[src/rtl/state_seq_checker_sat_counter.sv]
// sat_counter
//   Saturating up-counter. Holds at all-ones instead of wrapping.
//   Ports:
//     clk   in   clock, rising edge
//     rst_n in   asynchronous active-low reset (count -> 0)
//     clr   in   synchronous clear, wins over inc
//     inc   in   increment request for this cycle
//     cnt   out  W-bit count
module sat_counter #(
    parameter int unsigned W = 8
) (
    input  logic         clk,
    input  logic         rst_n,
    input  logic         clr,
    input  logic         inc,
    output logic [W-1:0] cnt
);

    always_ff @(posedge clk or negedge rst_n) begin
        if (!rst_n) begin
            cnt <= '0;
        end else if (clr) begin
            cnt <= '0;
        end else if (inc && (cnt != '1)) begin
            cnt <= cnt + 1'b1;
        end
    end

endmodule

[config.mk]
export PLATFORM = asap7
export DESIGN_NAME = sat_counter
export DESIGN_NICKNAME = d
export VERILOG_FILES = /design/src/rtl/state_seq_checker_sat_counter.sv
export SDC_FILE = /design/constraint.sdc
export NUM_CORES = 1
export LEC_CHECK = 0
export BUFFER_PORTS_ARGS = -buffer_cell BUFx4_ASAP7_75t_R
export CAP_MARGIN = 20
export CORE_MARGIN = 0.75
export CORE_UTILIZATION = 40
export CORNER = BC
export DETAILED_ROUTE_END_ITERATION = 12
export GPL_TIMING_DRIVEN = 0
export SYNTH_ARGS = -nofsm -noshare
export SYNTH_HDL_FRONTEND = slang
export SYNTH_SLANG_ARGS = --single-unit
[constraint.sdc]
# times in ps, capacitances in fF
create_clock -name clk -period 180 [get_ports clk]
set_clock_uncertainty 20 [all_clocks]
set_input_delay 18 -clock clk [delete_from_list [all_inputs] [get_ports clk]]
set_output_delay 18 -clock clk [all_outputs]
set_load 5 [all_outputs]
== After elaboration in Yosys (flattened, before gate mapping) ==
Cells that the tools add are included.

* Equality and inequality tests: 1
* Reduce and logical (&&, ||, !) cells: 2
* Mux-type cells: 2
* $add $sub $neg: 1

{| class="wikitable"
|+ Operator list
! kind !! count
|-
| 8-bit 2-to-1 mux || 2
|-
| 8-bit by 1-bit adder with 8-bit output, second input constant || 1
|-
| 8-bit inequality test, second input constant || 1
|-
| 2-bit nonzero test || 1
|-
| 1-bit logical AND || 1
|}

* Register bits after elaboration: 8
* Output and inout port bits: 8

== Depth between registers and ports, before layout ==
Gate-level depths: netlist of run 1.

* Word-level depth: 4
* Depth in mapped cells: 5
* Depth with buffers taken out: 4

== Worst setup path before layout of run 1 ==
Ideal clock, no wire load.

* Path type: reg-to-reg
* From: register cnt[6]
* To: register cnt[1]
* Path buffers: 0
* Cell stages (with the launch flop): 5
* Setup slack: 4.8 ps
* Library setup time: 14.6 ps
* Required time: 145.4 ps
* Data arrival time: 140.7 ps
* Cells stage by stage: DFFASRHQNx1 > OR5x1 > OA211x2 > OR3x1 > INVx2

* Longest elaborated chain between the ends: 3

{| class="wikitable"
|+ Ends and longest elaborated chain
! what !! line !! RTL
|-
| start, declared || 16 || <nowiki>output logic [W-1:0] cnt</nowiki>
|-
| start signal, assigned || 25 || <nowiki>cnt <= cnt + 1'b1;</nowiki>
|-
| 8-bit inequality test || 24 || <nowiki>end else if (inc && (cnt != '1)) begin</nowiki>
|-
| 1-bit logical AND || 24 ||
|-
| 2-bit nonzero test (no source line) || -- ||
|}

No other way between the ends.
A chain may end at the register's enable or synchronous reset.

== Worst setup path after layout of run 1 ==
* From: register cnt[7]
* To: register cnt[1]

The elaborated chain is that of the path after synthesis.

==> metrics.md, run 1 <==
| Metric | Value |
|---|---|
| Run status | `finished, final reports clean` |
| Antenna Nets Post-Route | `0` |
| Vias per inst | `4.895` |
| Measured slew at the worst slew-check pin | `41.65 ps` |
| Die width | `5.585 um` |
| Max-cap violations | `0` |
| Drt first pass iters | `2` |
| Power per cell area | `11,190 nW/um2` |
| Post-synthesis register bit count | `8` |
| Reg2reg path depth | `4` |
| Final max-slew violation count | `0` |
| Clk root buf | `BUFx2` |
| Switching Share | `0.3391` |
| Leakage power | `0.004793 uW` |
| Sequential Power Share | `0.380` |
| Area fraction in and, or, nand and nor cells after synthesis | `0.2118` |
| Fmax | `5679 MHz` |
| Post-synthesis sequential area ratio | `0.4541` |
| Crit-path max FO | `3` |
| Hold WC Path Type | `in2reg` |
| Vias in the first global route | `458` |
| Setup CP Type | `reg2reg` |
| Mapped Area | `6.678 um2` |
| Post-synth ARST share | `1.000` |
| Multi-input logic area | `2.974 um2` |
| Chip height | `5.585 um` |
| CP arrival | `171 ps` |
| Clock Pin Slew Worst Setup and Hold Paths | `12 ps` |
| Adder-cell area share of the yosys netlist | `0` |
| Vias | `514` |
| Worst ir drop on vdd | `2.881 mV` |
| Mapped Avg Cell Area | `0.1421 um2` |
| # H-tree levels | `1` |
| Initial core utilization | `0.4362` |
| Routed len/inst | `1.133 um` |
| DP HPWL | `87.60 um` |
| Area leader, netlist | `DFFASRHQNx1` |
| Main combinational cell family by area after synthesis | `simple AND/OR/NAND/NOR gates` |
| Final WL | `119 um` |
| Hold Path Stages | `4` |
| Largest net degree at the start of global routing | `9` |
| Final hold vios | `0` |
| Post-cts sizing count | `0` |
| Final nets | `83` |
| Logic pwr share | `0.206` |
| Largest register by flop count | `cnt` |
| Clock latency on the worst-skew pair | `28 ps` |
| Total GRT Usage | `0.05380` |
| Max clock buf depth | `2` |
| Count leader, synth | `INVx1` |
| Startpoint type of the worst setup path | `flip-flop` |
| Number of fill cells in the layout | `94` |
| Tmin final | `176.1 ps` |
| Worst hold margin | `0.8335 ps` |
| Share of cells above drive strength 1 | `0.4286` |
| Final setup fails | `0` |
| First DRT Iteration DRCs | `3` |
| Top cells by count, synth | `11 x INVx1, 8 x DFFASRHQNx1, 3 x AOI211x1, 3 x OA211x2, 3 x OR3x1` |
| Core ar. | `15.31 um2` |
| Top post-synthesis cells by area | `DFFASRHQNx1 45%, AOI211x1 7.9%, INVx1 7.2%` |
| Max reg flops | `8` |
| Psw | `37.40 uW` |
| TritonCTS Buffers | `3` |
| Hold_sp | `clr` |
| Die area | `31.19 um2` |
| Post-Synthesis Cells | `47` |
| Complex-gate fraction of the synthesized area | `0.2074` |
| Yosys top cell area share | `0.4541` |
| GPL Wtd Cong | `0.5126` |
| Worst flop-to-flop path startpoint | `cnt[7]` |
| Largest registers | `cnt x8` |
| Worst hold endpoint | `cnt[1]` |
| Final core utilization | `0.6438` |
| Clock Sinks | `8` |
| YS warnings | `1` |
| Final Power | `110.3 uW` |
| CTS tree | `done` |
| IO Pins | `12` |
| Period utilization | `0.9783` |
| Area grow syn2layout | `47.59%` |
| DRC | `0` |
| Slew HR | `0.8698` |
| Row count | `14` |
| PortBufs | `11` |
| Clock Power Share | `0.414` |
| R2r setup slk | `4 ps` |
| Cell-internal power | `72.90 uW` |
| Post-synth top flop | `DFFASRHQNx1` |
| First-pass GRT wire length | `190 um` |
| RSZ-0062 raised after global routing | `true` |
| Worst EP required | `175 ps` |
| CP Capture Type | `flip-flop` |
| FF+latch area | `3.033 um2` |
| N_diodes | `0` |
| Congestion Overflow GR | `0` |
| Distinct cells, synth | `22` |
| Post-synthesis xor/xnor area fraction | `0.02620` |
| Critical R2R Capture | `cnt[1]` |
[routing by layer]
layer / vias to the layer above / global-route usage / wire length [um]
M1: 206 / - / -
M2: 270 / 0.1121 / 46
M4: 12 / 0.02671 / 7
M5: 0 / 0.03560 / 9
M3: 26 / 0.09368 / 57
M6: 0 / 0 / 0
M7: - / 0 / 0
[worst max-delay path: stages, from the launching register on]
cell,delay (ps)
DFFASRHQNx1,49
OR5x1,40
OA211x2,25
OR3x1,23
INVx2,5
[worst max-delay path by stage]
| stage | startpoint | end | slack [ps] | cells after the start |
|---|---|---|---|---|
| floorplan | cnt[6] | cnt[1] | 5 | 4 |
| global placement | cnt[6] | cnt[1] | -0.4 | 4 |
| detailed placement | cnt[6] | cnt[1] | -1 | 4 |
| CTS | cnt[4] | cnt[1] | 0.3 | 4 |
| global route | cnt[3] | cnt[1] | -0.4 | 4 |
| finish | cnt[7] | cnt[1] | 4 | 4 |
[what timing repair did]
action / 4_1_cts / 5_1_grt
hold buffers: 5 / 0
hold endpoints to repair: 13 / 0
setup buffers: 1 / 3
setup endpoints to repair: 1 / 2
[cells by family (layout without fill, tap and decap cells)]
kind of cell | after synthesis | in the layout
AO/OA/AOI/OAI | 11 | 11
other | 1 | 8
buffers and inverters | 13 | 36
XOR/XNOR | 1 | 1
AND/OR/NAND/NOR | 13 | 13
flip-flops | 8 | 8
[placed cells by master, fill, tap and decap left out]
cell type | synthesis | layout
AND4x2 | 1 | 1
OA21x2 | 1 | 1
INVx2 | 1 | 1
OR4x1 | 1 | 1
NAND2x1 | 1 | 1
INVx1 | 11 | 11
AO21x1 | 2 | 2
NOR3x2 | 1 | 1
DFFASRHQNx1 | 8 | 8
OAI21x1 | 1 | 1
OR3x1 | 3 | 3
AOI21x1 | 1 | 1
OR2x2 | 1 | 1
XNOR2x1 | 1 | 1
BUFx4 | 0 | 11
BUFx3 | 1 | 5
AND2x2 | 1 | 1
AOI211x1 | 3 | 3
BUFx2 | 0 | 8
AND3x1 | 1 | 1
NOR2x1 | 2 | 2
OR5x1 | 1 | 1
OA211x2 | 3 | 3
TIEHIx1 | 1 | 8
[final cells by class]
class,count,share of cell area
Clock buffer,3,0.02219
Multi-Input combinational cell,25,0.3018
Tap cell,28,0.08284
Tie cell,8,0.03550
Buffer,1,0.008876
Inverter,12,0.05473
Sequential cell,8,0.3077
Timing Repair Buffer,20,0.1864
[per-stage QoR]
| step | TNS [ps] | instances | area (um2) | worst slack, ps |
|---|---|---|---|---|
| floorplan | 0 | 54 | 6.984 | 4.754 |
| global placement | -0.4394 | 93 | 8.923 | -0.4394 |
| detailed placement | -0.9589 | 93 | 8.923 | -0.9589 |
| CTS | 0 | 102 | 9.594 | 0.2763 |
| global route | -0.3991 | 105 | 9.856 | -0.3991 |
| finish | 0 | 105 | 9.856 | 3.913 |
[power groups by stage]
stage          clock, uW  combinational (uW)  sequential, uW
2_1_floorplan          0                11.5            42.7
3_3_place_gp           0                19.4            42.9
3_5_place_dp           0                19.5            42.9
4_1_cts             46.4                21.9            42.0
5_1_grt             49.4                23.8            42.1
6_report            45.6                22.7            41.9
(Power assumes the default switching activity.)
==> run 2, diff against run 1 <==
--- a/config.mk
+++ b/config.mk
@@ -5,12 +5,12 @@
 export SDC_FILE = /design/constraint.sdc
 export NUM_CORES = 1
 export LEC_CHECK = 0
-export BUFFER_PORTS_ARGS = -buffer_cell BUFx4_ASAP7_75t_R
 export CAP_MARGIN = 20
-export CORE_MARGIN = 0.75
-export CORE_UTILIZATION = 40
+export CORE_AREA = 0.8 0.8 4.9 5.1
 export CORNER = BC
 export DETAILED_ROUTE_END_ITERATION = 12
+export DIE_AREA = 0 0 5.7 5.9
+export DONT_BUFFER_PORTS = 1
 export GPL_TIMING_DRIVEN = 0
 export SYNTH_ARGS = -nofsm -noshare
 export SYNTH_HDL_FRONTEND = slang
==> metrics.md, run 2 (synthesis results as in run 1) <==
| Metric | Value |
|---|---|
| Clk root buf | `BUFx2 (unchanged)` |
| Startpoint type of the worst setup path | `flip-flop (unchanged)` |
| Antenna Nets Post-Route | `0 (unchanged)` |
| CP Capture Type | `flip-flop (unchanged)` |
| Post-cts sizing count | `0 (unchanged)` |
| Hold WC Path Type | `in2async (was in2reg)` |
| M3 wire length | `68 um (was 57 um)` |
| Share of cells above drive strength 1 | `0.4133 (was 0.4286)` |
| Leakage power | `0.004405 uW (was 0.004793 uW)` |
| Initial core utilization | `0.4071 (was 0.4362)` |
| First DRT Iteration DRCs | `7 (was 3)` |
| Die area | `33.63 um2 (was 31.19 um2)` |
| Row count | `15 (was 14)` |
| Fmax | `5647 MHz (was 5679 MHz)` |
| Final WL | `133 um (was 119 um)` |
| M2 WL | `46 um (unchanged)` |
| Largest registers | `cnt x8 (unchanged)` |
| Setup CP Type | `reg2reg (unchanged)` |
| TritonCTS Buffers | `3 (unchanged)` |
| Final nets | `81 (was 83)` |
| Vias | `533 (was 514)` |
| Number of fill cells in the layout | `95 (was 94)` |
| Top Layer Used | `M5 (unchanged)` |
| Routed len/inst | `1.267 um (was 1.133 um)` |
| Non-Filler Instances | `105 (unchanged)` |
| Max reg flops | `8 (unchanged)` |
| Final Power | `109.2 uW (was 110.3 uW)` |
| DP HPWL | `84.40 um (was 87.60 um)` |
| GPL Wtd Cong | `0.4668 (was 0.5126)` |
| Chip height | `5.900 um (was 5.585 um)` |
| Crit-path max FO | `3 (unchanged)` |
| Clock Sinks | `8 (unchanged)` |
| Critical R2R Capture | `cnt[1] (unchanged)` |
| Core ar. | `16.40 um2 (was 15.31 um2)` |
| Final setup fails | `0 (unchanged)` |
| Total GRT Usage | `0.05159 (was 0.05380)` |
| Max-cap violations | `0 (unchanged)` |
| Worst flop-to-flop path startpoint | `cnt[7] (unchanged)` |
| Final core utilization | `0.5778 (was 0.6438)` |
| RSZ-0062 raised after global routing | `true (unchanged)` |
| DRC | `0 (unchanged)` |
| Most frequent cells in the layout | `15 x BUFx2, 11 x INVx1, 8 x DFFASRHQNx1, 8 x TIEHIx1, 7 x BUFx3 (was 11 x INVx1, 11 x BUFx4, 8 x BUFx2, 8 x DFFASRHQNx1, 8 x TIEHIx1)` |
| Run status | `finished, final reports clean (unchanged)` |
| Slew HR | `0.8696 (was 0.8698)` |
| Period utilization | `0.9838 (was 0.9783)` |
| CP arrival | `172 ps (was 171 ps)` |
| M4 routed WL | `9 um (was 7 um)` |
| Worst ir drop on vdd | `2.455 mV (was 2.881 mV)` |
| IO Pins | `12 (unchanged)` |
| Measured slew at the worst slew-check pin | `41.72 ps (was 41.65 ps)` |
| Reg2reg path depth | `4 (unchanged)` |
| Congestion Overflow GR | `0 (unchanged)` |
| Worst EP required | `175 ps (about the same)` |
| Placed cells | `84 (was 93)` |
| Max clock buf depth | `2 (unchanged)` |
| Area grow syn2layout | `41.91% (was 47.59%)` |
| Drt first pass iters | `2 (unchanged)` |
| CTS tree | `done (unchanged)` |
| Pre-CTS setup slack | `-0.7250 ps (was -0.9589 ps)` |
| R2r setup slk | `3 ps (was 4 ps)` |
| Commonest non-fill, non-tap cell in the layout | `BUFx2` |
| Power per cell area | `11,520 nW/um2 (was 11,190 nW/um2)` |
| First-pass GRT wire length | `204 um (was 190 um)` |
| Largest register by flop count | `cnt (unchanged)` |
| Tmin final | `177.1 ps (was 176.1 ps)` |
| Largest net degree at the start of global routing | `9 (unchanged)` |
| N_diodes | `0 (unchanged)` |
| Die width | `5.700 um (was 5.585 um)` |
| Clock latency on the worst-skew pair | `28 ps (about the same)` |
| # H-tree levels | `1 (unchanged)` |
| Clock Pin Slew Worst Setup and Hold Paths | `12 ps (about the same)` |
| Setup WS post-layout | `2.914 ps (was 3.913 ps)` |
| Vias in the first global route | `506 (was 458)` |
| Vias per inst | `5.076 (was 4.895)` |
| Final max-slew violation count | `0 (unchanged)` |
| Crit. Startpoint | `cnt[7] (unchanged)` |
| Final hold vios | `0 (unchanged)` |
| PortBufs | `0 (was 11)` |
run 2: how the worst max path moves through the flow:
| stage | endpoint | slack [ps] |
|---|---|---|
| 2_1_floorplan | cnt[1] | 5 |
| 3_3_place_gp | cnt[1] | -0.5 |
| 3_5_place_dp | cnt[1] | -0.7 |
| 4_1_cts | cnt[1] | 0.05 |
| 5_1_grt | cnt[1] | -0.09 |
| 6_report | cnt[1] | 3 |
run 2: critical path: stages, from the launching register on:
cell and delay (ps):
DFFASRHQNx1 49, OR5x1 41, OA211x2 25, OR3x1 23
INVx2 6
run 2: area by class of cell:
type / instances / area (um2) / share of cell area
inverter: 12 / 0.5395 / 0.05692
timing repair buffer: 18 / 1.400 / 0.1477
multi-input combinational: 25 / 2.974 / 0.3138
buffer: 1 / 0.08748 / 0.009231
clock buffer: 3 / 0.2187 / 0.02308
sequential: 8 / 3.033 / 0.3200
tap: 30 / 0.8748 / 0.09231
tie: 8 / 0.3499 / 0.03692
run 2: power breakdown:
| group | switching (uW) | leakage (uW) | total, uW | internal, uW |
|---|---|---|---|---|
| registers | 1.51 | 0.000812 | 41.9 | 40.4 |
| logic | 12.7 | 0.00346 | 21.0 | 8.29 |
| clock network | 24.0 | 0.000130 | 46.3 | 22.4 |
| total | 38.2 | 0.00440 | 109 | 71.0 |
run 2: per-layer routing:
| metal | vias to the layer above | GRT usage |
|---|---|---|
| M7 | - | 0 |
| M6 | 0 | 0 |
| M5 | 0 | 0.04599 |
| M4 | 10 | 0.01970 |
| M3 | 31 | 0.1016 |
| M2 | 290 | 0.08901 |
| M1 | 202 | - |
run 2: per-stage QoR:
step / setup TNS [ps] / hold slack, ps / instance area, um2
2_1_floorplan: 0 / -18.90 / 6.984
3_3_place_gp: -0.4884 / -18.75 / 7.859
3_5_place_dp: -0.7250 / -18.78 / 7.859
4_1_cts: 0 / 0.1327 / 9.040
5_1_grt: -0.08896 / 1.316 / 9.477
6_report: 0 / 0.2592 / 9.477
run 2: timing repair:
item / 4_1_cts / 5_1_grt
pin swaps: 0 / 0
hold buffers: 12 / 0
setup buffers: 1 / 5
hold endpoints to repair: 16 / 0
setup endpoints to repair: 1 / 2
==> run 3, diff against run 2 <==
--- a/config.mk
+++ b/config.mk
@@ -8,6 +8,7 @@
 export CAP_MARGIN = 20
 export CORE_AREA = 0.8 0.8 4.9 5.1
 export CORNER = BC
+export CTS_BUF_LIST = BUFx8_ASAP7_75t_R
 export DETAILED_ROUTE_END_ITERATION = 12
 export DIE_AREA = 0 0 5.7 5.9
 export DONT_BUFFER_PORTS = 1
==> metrics.md, run 3 (synthesis results as in run 1) <==
| Metric | Value |
|---|---|
| Critical R2R Capture | `cnt[1] (unchanged)` |
| Initial core utilization | `0.4071 (unchanged)` |
| Pre-CTS setup slack | `-0.7250 ps (unchanged)` |
| Routed len/inst | `1.231 um (was 1.267 um)` |
| Worst hold margin | `4.371 ps (was 0.2592 ps)` |
| Non-Filler Instances | `104 (was 105)` |
| Clock Sinks | `8 (unchanged)` |
| Worst EP required | `179 ps (was 175 ps)` |
| Final hold vios | `0 (unchanged)` |
| Setup WS post-layout | `3.457 ps (was 2.914 ps)` |
| Vias | `509 (was 533)` |
| Worst hold endpoint | `cnt[1]` |
| Vias per inst | `4.894 (was 5.076)` |
| Clock latency on the worst-skew pair | `32 ps (was 28 ps)` |
| Final Power | `164.8 uW (was 109.2 uW)` |
| Number of fill cells in the layout | `86 (was 95)` |
| Placed cells | `84 (unchanged)` |
| Largest net degree at the start of global routing | `9 (unchanged)` |
| Area grow syn2layout | `45.19% (was 41.91%)` |
| Crit-path max FO | `5 (was 3)` |
| DP HPWL | `84.40 um (unchanged)` |
| Clk root buf | `BUFx8 (was BUFx2)` |
| Critical path buffers and inverters | `1 (unchanged)` |
| Worst flop-to-flop path startpoint | `cnt[3] (was cnt[7])` |
| Reg2reg path depth | `4 (unchanged)` |
| Share of cells above drive strength 1 | `0.4054 (was 0.4133)` |
| Hold WC Path Type | `in2reg (was in2async)` |
| M3 wire length | `60 um (was 68 um)` |
| Worst ir drop on vdd | `3.853 mV (was 2.455 mV)` |
| Total GRT Usage | `0.05488 (was 0.05159)` |
| # H-tree levels | `1 (unchanged)` |
| Period utilization | `0.9808 (was 0.9838)` |
| Vias in the first global route | `489 (was 506)` |
| DRC | `0 (unchanged)` |
| IO Pins | `12 (unchanged)` |
| Power per cell area | `17,000 nW/um2 (was 11,520 nW/um2)` |
| Die width | `5.700 um (unchanged)` |
| M2 WL | `46 um (unchanged)` |
| Final max-slew violation count | `0 (unchanged)` |
| Largest registers | `cnt x8 (unchanged)` |
| Commonest non-fill, non-tap cell in the layout | `BUFx2 (unchanged)` |
| Congestion Overflow GR | `0 (unchanged)` |
| Most frequent cells in the layout | `12 x BUFx2, 11 x INVx1, 8 x DFFASRHQNx1, 8 x TIEHIx1, 6 x BUFx3 (was 15 x BUFx2, 11 x INVx1, 8 x DFFASRHQNx1, 8 x TIEHIx1, 7 x BUFx3)` |
| Max-cap violations | `0 (unchanged)` |
| Max clock buf depth | `2 (unchanged)` |
| M4 routed WL | `9 um (unchanged)` |
| Drt first pass iters | `2 (unchanged)` |
| Crit path max-delay family | `simple AND/OR/NAND/NOR gates (unchanged)` |
| Max reg flops | `8 (unchanged)` |
| R2r setup slk | `3 ps (about the same)` |
| Clock Pin Slew Worst Setup and Hold Paths | `8 ps (was 12 ps)` |
| Final setup fails | `0 (unchanged)` |
| Final nets | `80 (was 81)` |
| First DRT Iteration DRCs | `1 (was 7)` |
| Placed cell area | `7.859 um2 (unchanged)` |
| Final instance area | `9.696 um2 (was 9.477 um2)` |
| Setup CP Type | `reg2reg (unchanged)` |
| Leakage power | `0.004574 uW (was 0.004405 uW)` |
| CP arrival | `176 ps (was 172 ps)` |
| CP Capture Type | `flip-flop (unchanged)` |
| Slew HR | `0.8687 (was 0.8696)` |
| CTS tree | `done (unchanged)` |
| CP max stage delay | `52 ps (was 49 ps)` |
| Tmin final | `176.5 ps (was 177.1 ps)` |
| Critical-path cell list | `OR5x1, OA211x2, OR3x1, INVx2 (unchanged)` |
| Final WL | `128 um (was 133 um)` |
| First-pass GRT wire length | `212 um (was 204 um)` |
| Slowest CP cell | `DFFASRHQNx1 (unchanged)` |
| TritonCTS Buffers | `3 (unchanged)` |
| Largest register by flop count | `cnt (unchanged)` |
| Run status | `finished, final reports clean (unchanged)` |
| Chip height | `5.900 um (unchanged)` |
| Row count | `15 (unchanged)` |
| Hold_sp | `inc` |
| Startpoint type of the worst setup path | `flip-flop (unchanged)` |
| Fmax | `5664 MHz (was 5647 MHz)` |
| Die area | `33.63 um2 (unchanged)` |
| PortBufs | `0 (unchanged)` |
| N_diodes | `0 (unchanged)` |
| Measured slew at the worst slew-check pin | `42.01 ps (was 41.72 ps)` |
| Core ar. | `16.40 um2 (unchanged)` |
| Antenna Nets Post-Route | `0 (unchanged)` |
| Hold Path Stages | `4` |
| GPL Wtd Cong | `0.4668 (unchanged)` |
[run 3: cell count changes in the layout (fill, tap and decap cells not counted)]
cell / change
BUFx2: -3
BUFx8: +3
BUFx3: -1
[run 3: report_power, final]
group	leakage (uW)	internal (uW)	switching [uW]
clock network	0.000457	75.1	26.7
logic	0.00331	8.29	12.6
registers	0.000812	40.6	1.52
total	0.00457	124	40.8
[run 3: routing by layer]
metal	global-route usage	vias to the layer above	share of wire
M4	0.02709	12	0.070
M1	-	200	-
M5	0.04993	0	0.078
M6	0	0	0
M7	0	-	0
M2	0.09451	274	0.36
M3	0.1026	23	0.47
[run 3: cell type report]
cell class | instances | area, um2 | area share
Buffer | 1 | 0.08748 | 0.009023
Timing Repair Buffer | 17 | 1.312 | 0.1353
Tie cell | 8 | 0.3499 | 0.03609
Clock buffer | 3 | 0.5249 | 0.05414
Multi-Input combinational cell | 25 | 2.974 | 0.3068
Inverter | 12 | 0.5395 | 0.05564
Tap cell | 30 | 0.8748 | 0.09023
Sequential cell | 8 | 3.033 | 0.3128
[run 3: worst max-delay path by stage]
stage	start	endpoint	slack (ps)	cells past startpoint
final	cnt[3]	cnt[1]	3	4
after global routing	cnt[3]	cnt[1]	-0.1	4
after CTS	cnt[4]	cnt[1]	0.8	4
after detailed placement	cnt[6]	cnt[1]	-0.7	4
after global placement	cnt[6]	cnt[1]	-0.5	4
after floorplan	cnt[6]	cnt[1]	5	4
[run 3: what timing repair did]
action,CTS,global route
endpoints found under the setup margin,1,2
resized for setup,0,0
setup buffers,1,4
hold endpoints to repair,16,0
hold buffers,12,0
[run 3: worst reg2reg max path, stage delays in order (launching register included)]
cell         delay, ps
DFFASRHQNx1         52
OR5x1               38
OA211x2             26
OR3x1               23
INVx2                6
[run 3: metrics by stage]
| stage | setup TNS, ps | util |
|---|---|---|
| floorplan | 0 | - |
| global placement | -0.4884 | 0.4791 |
| detailed placement | -0.7250 | 0.4791 |
| CTS | 0 | 0.5698 |
| global route | -0.1439 | 0.5911 |
| finish | 0 | 0.5911 |
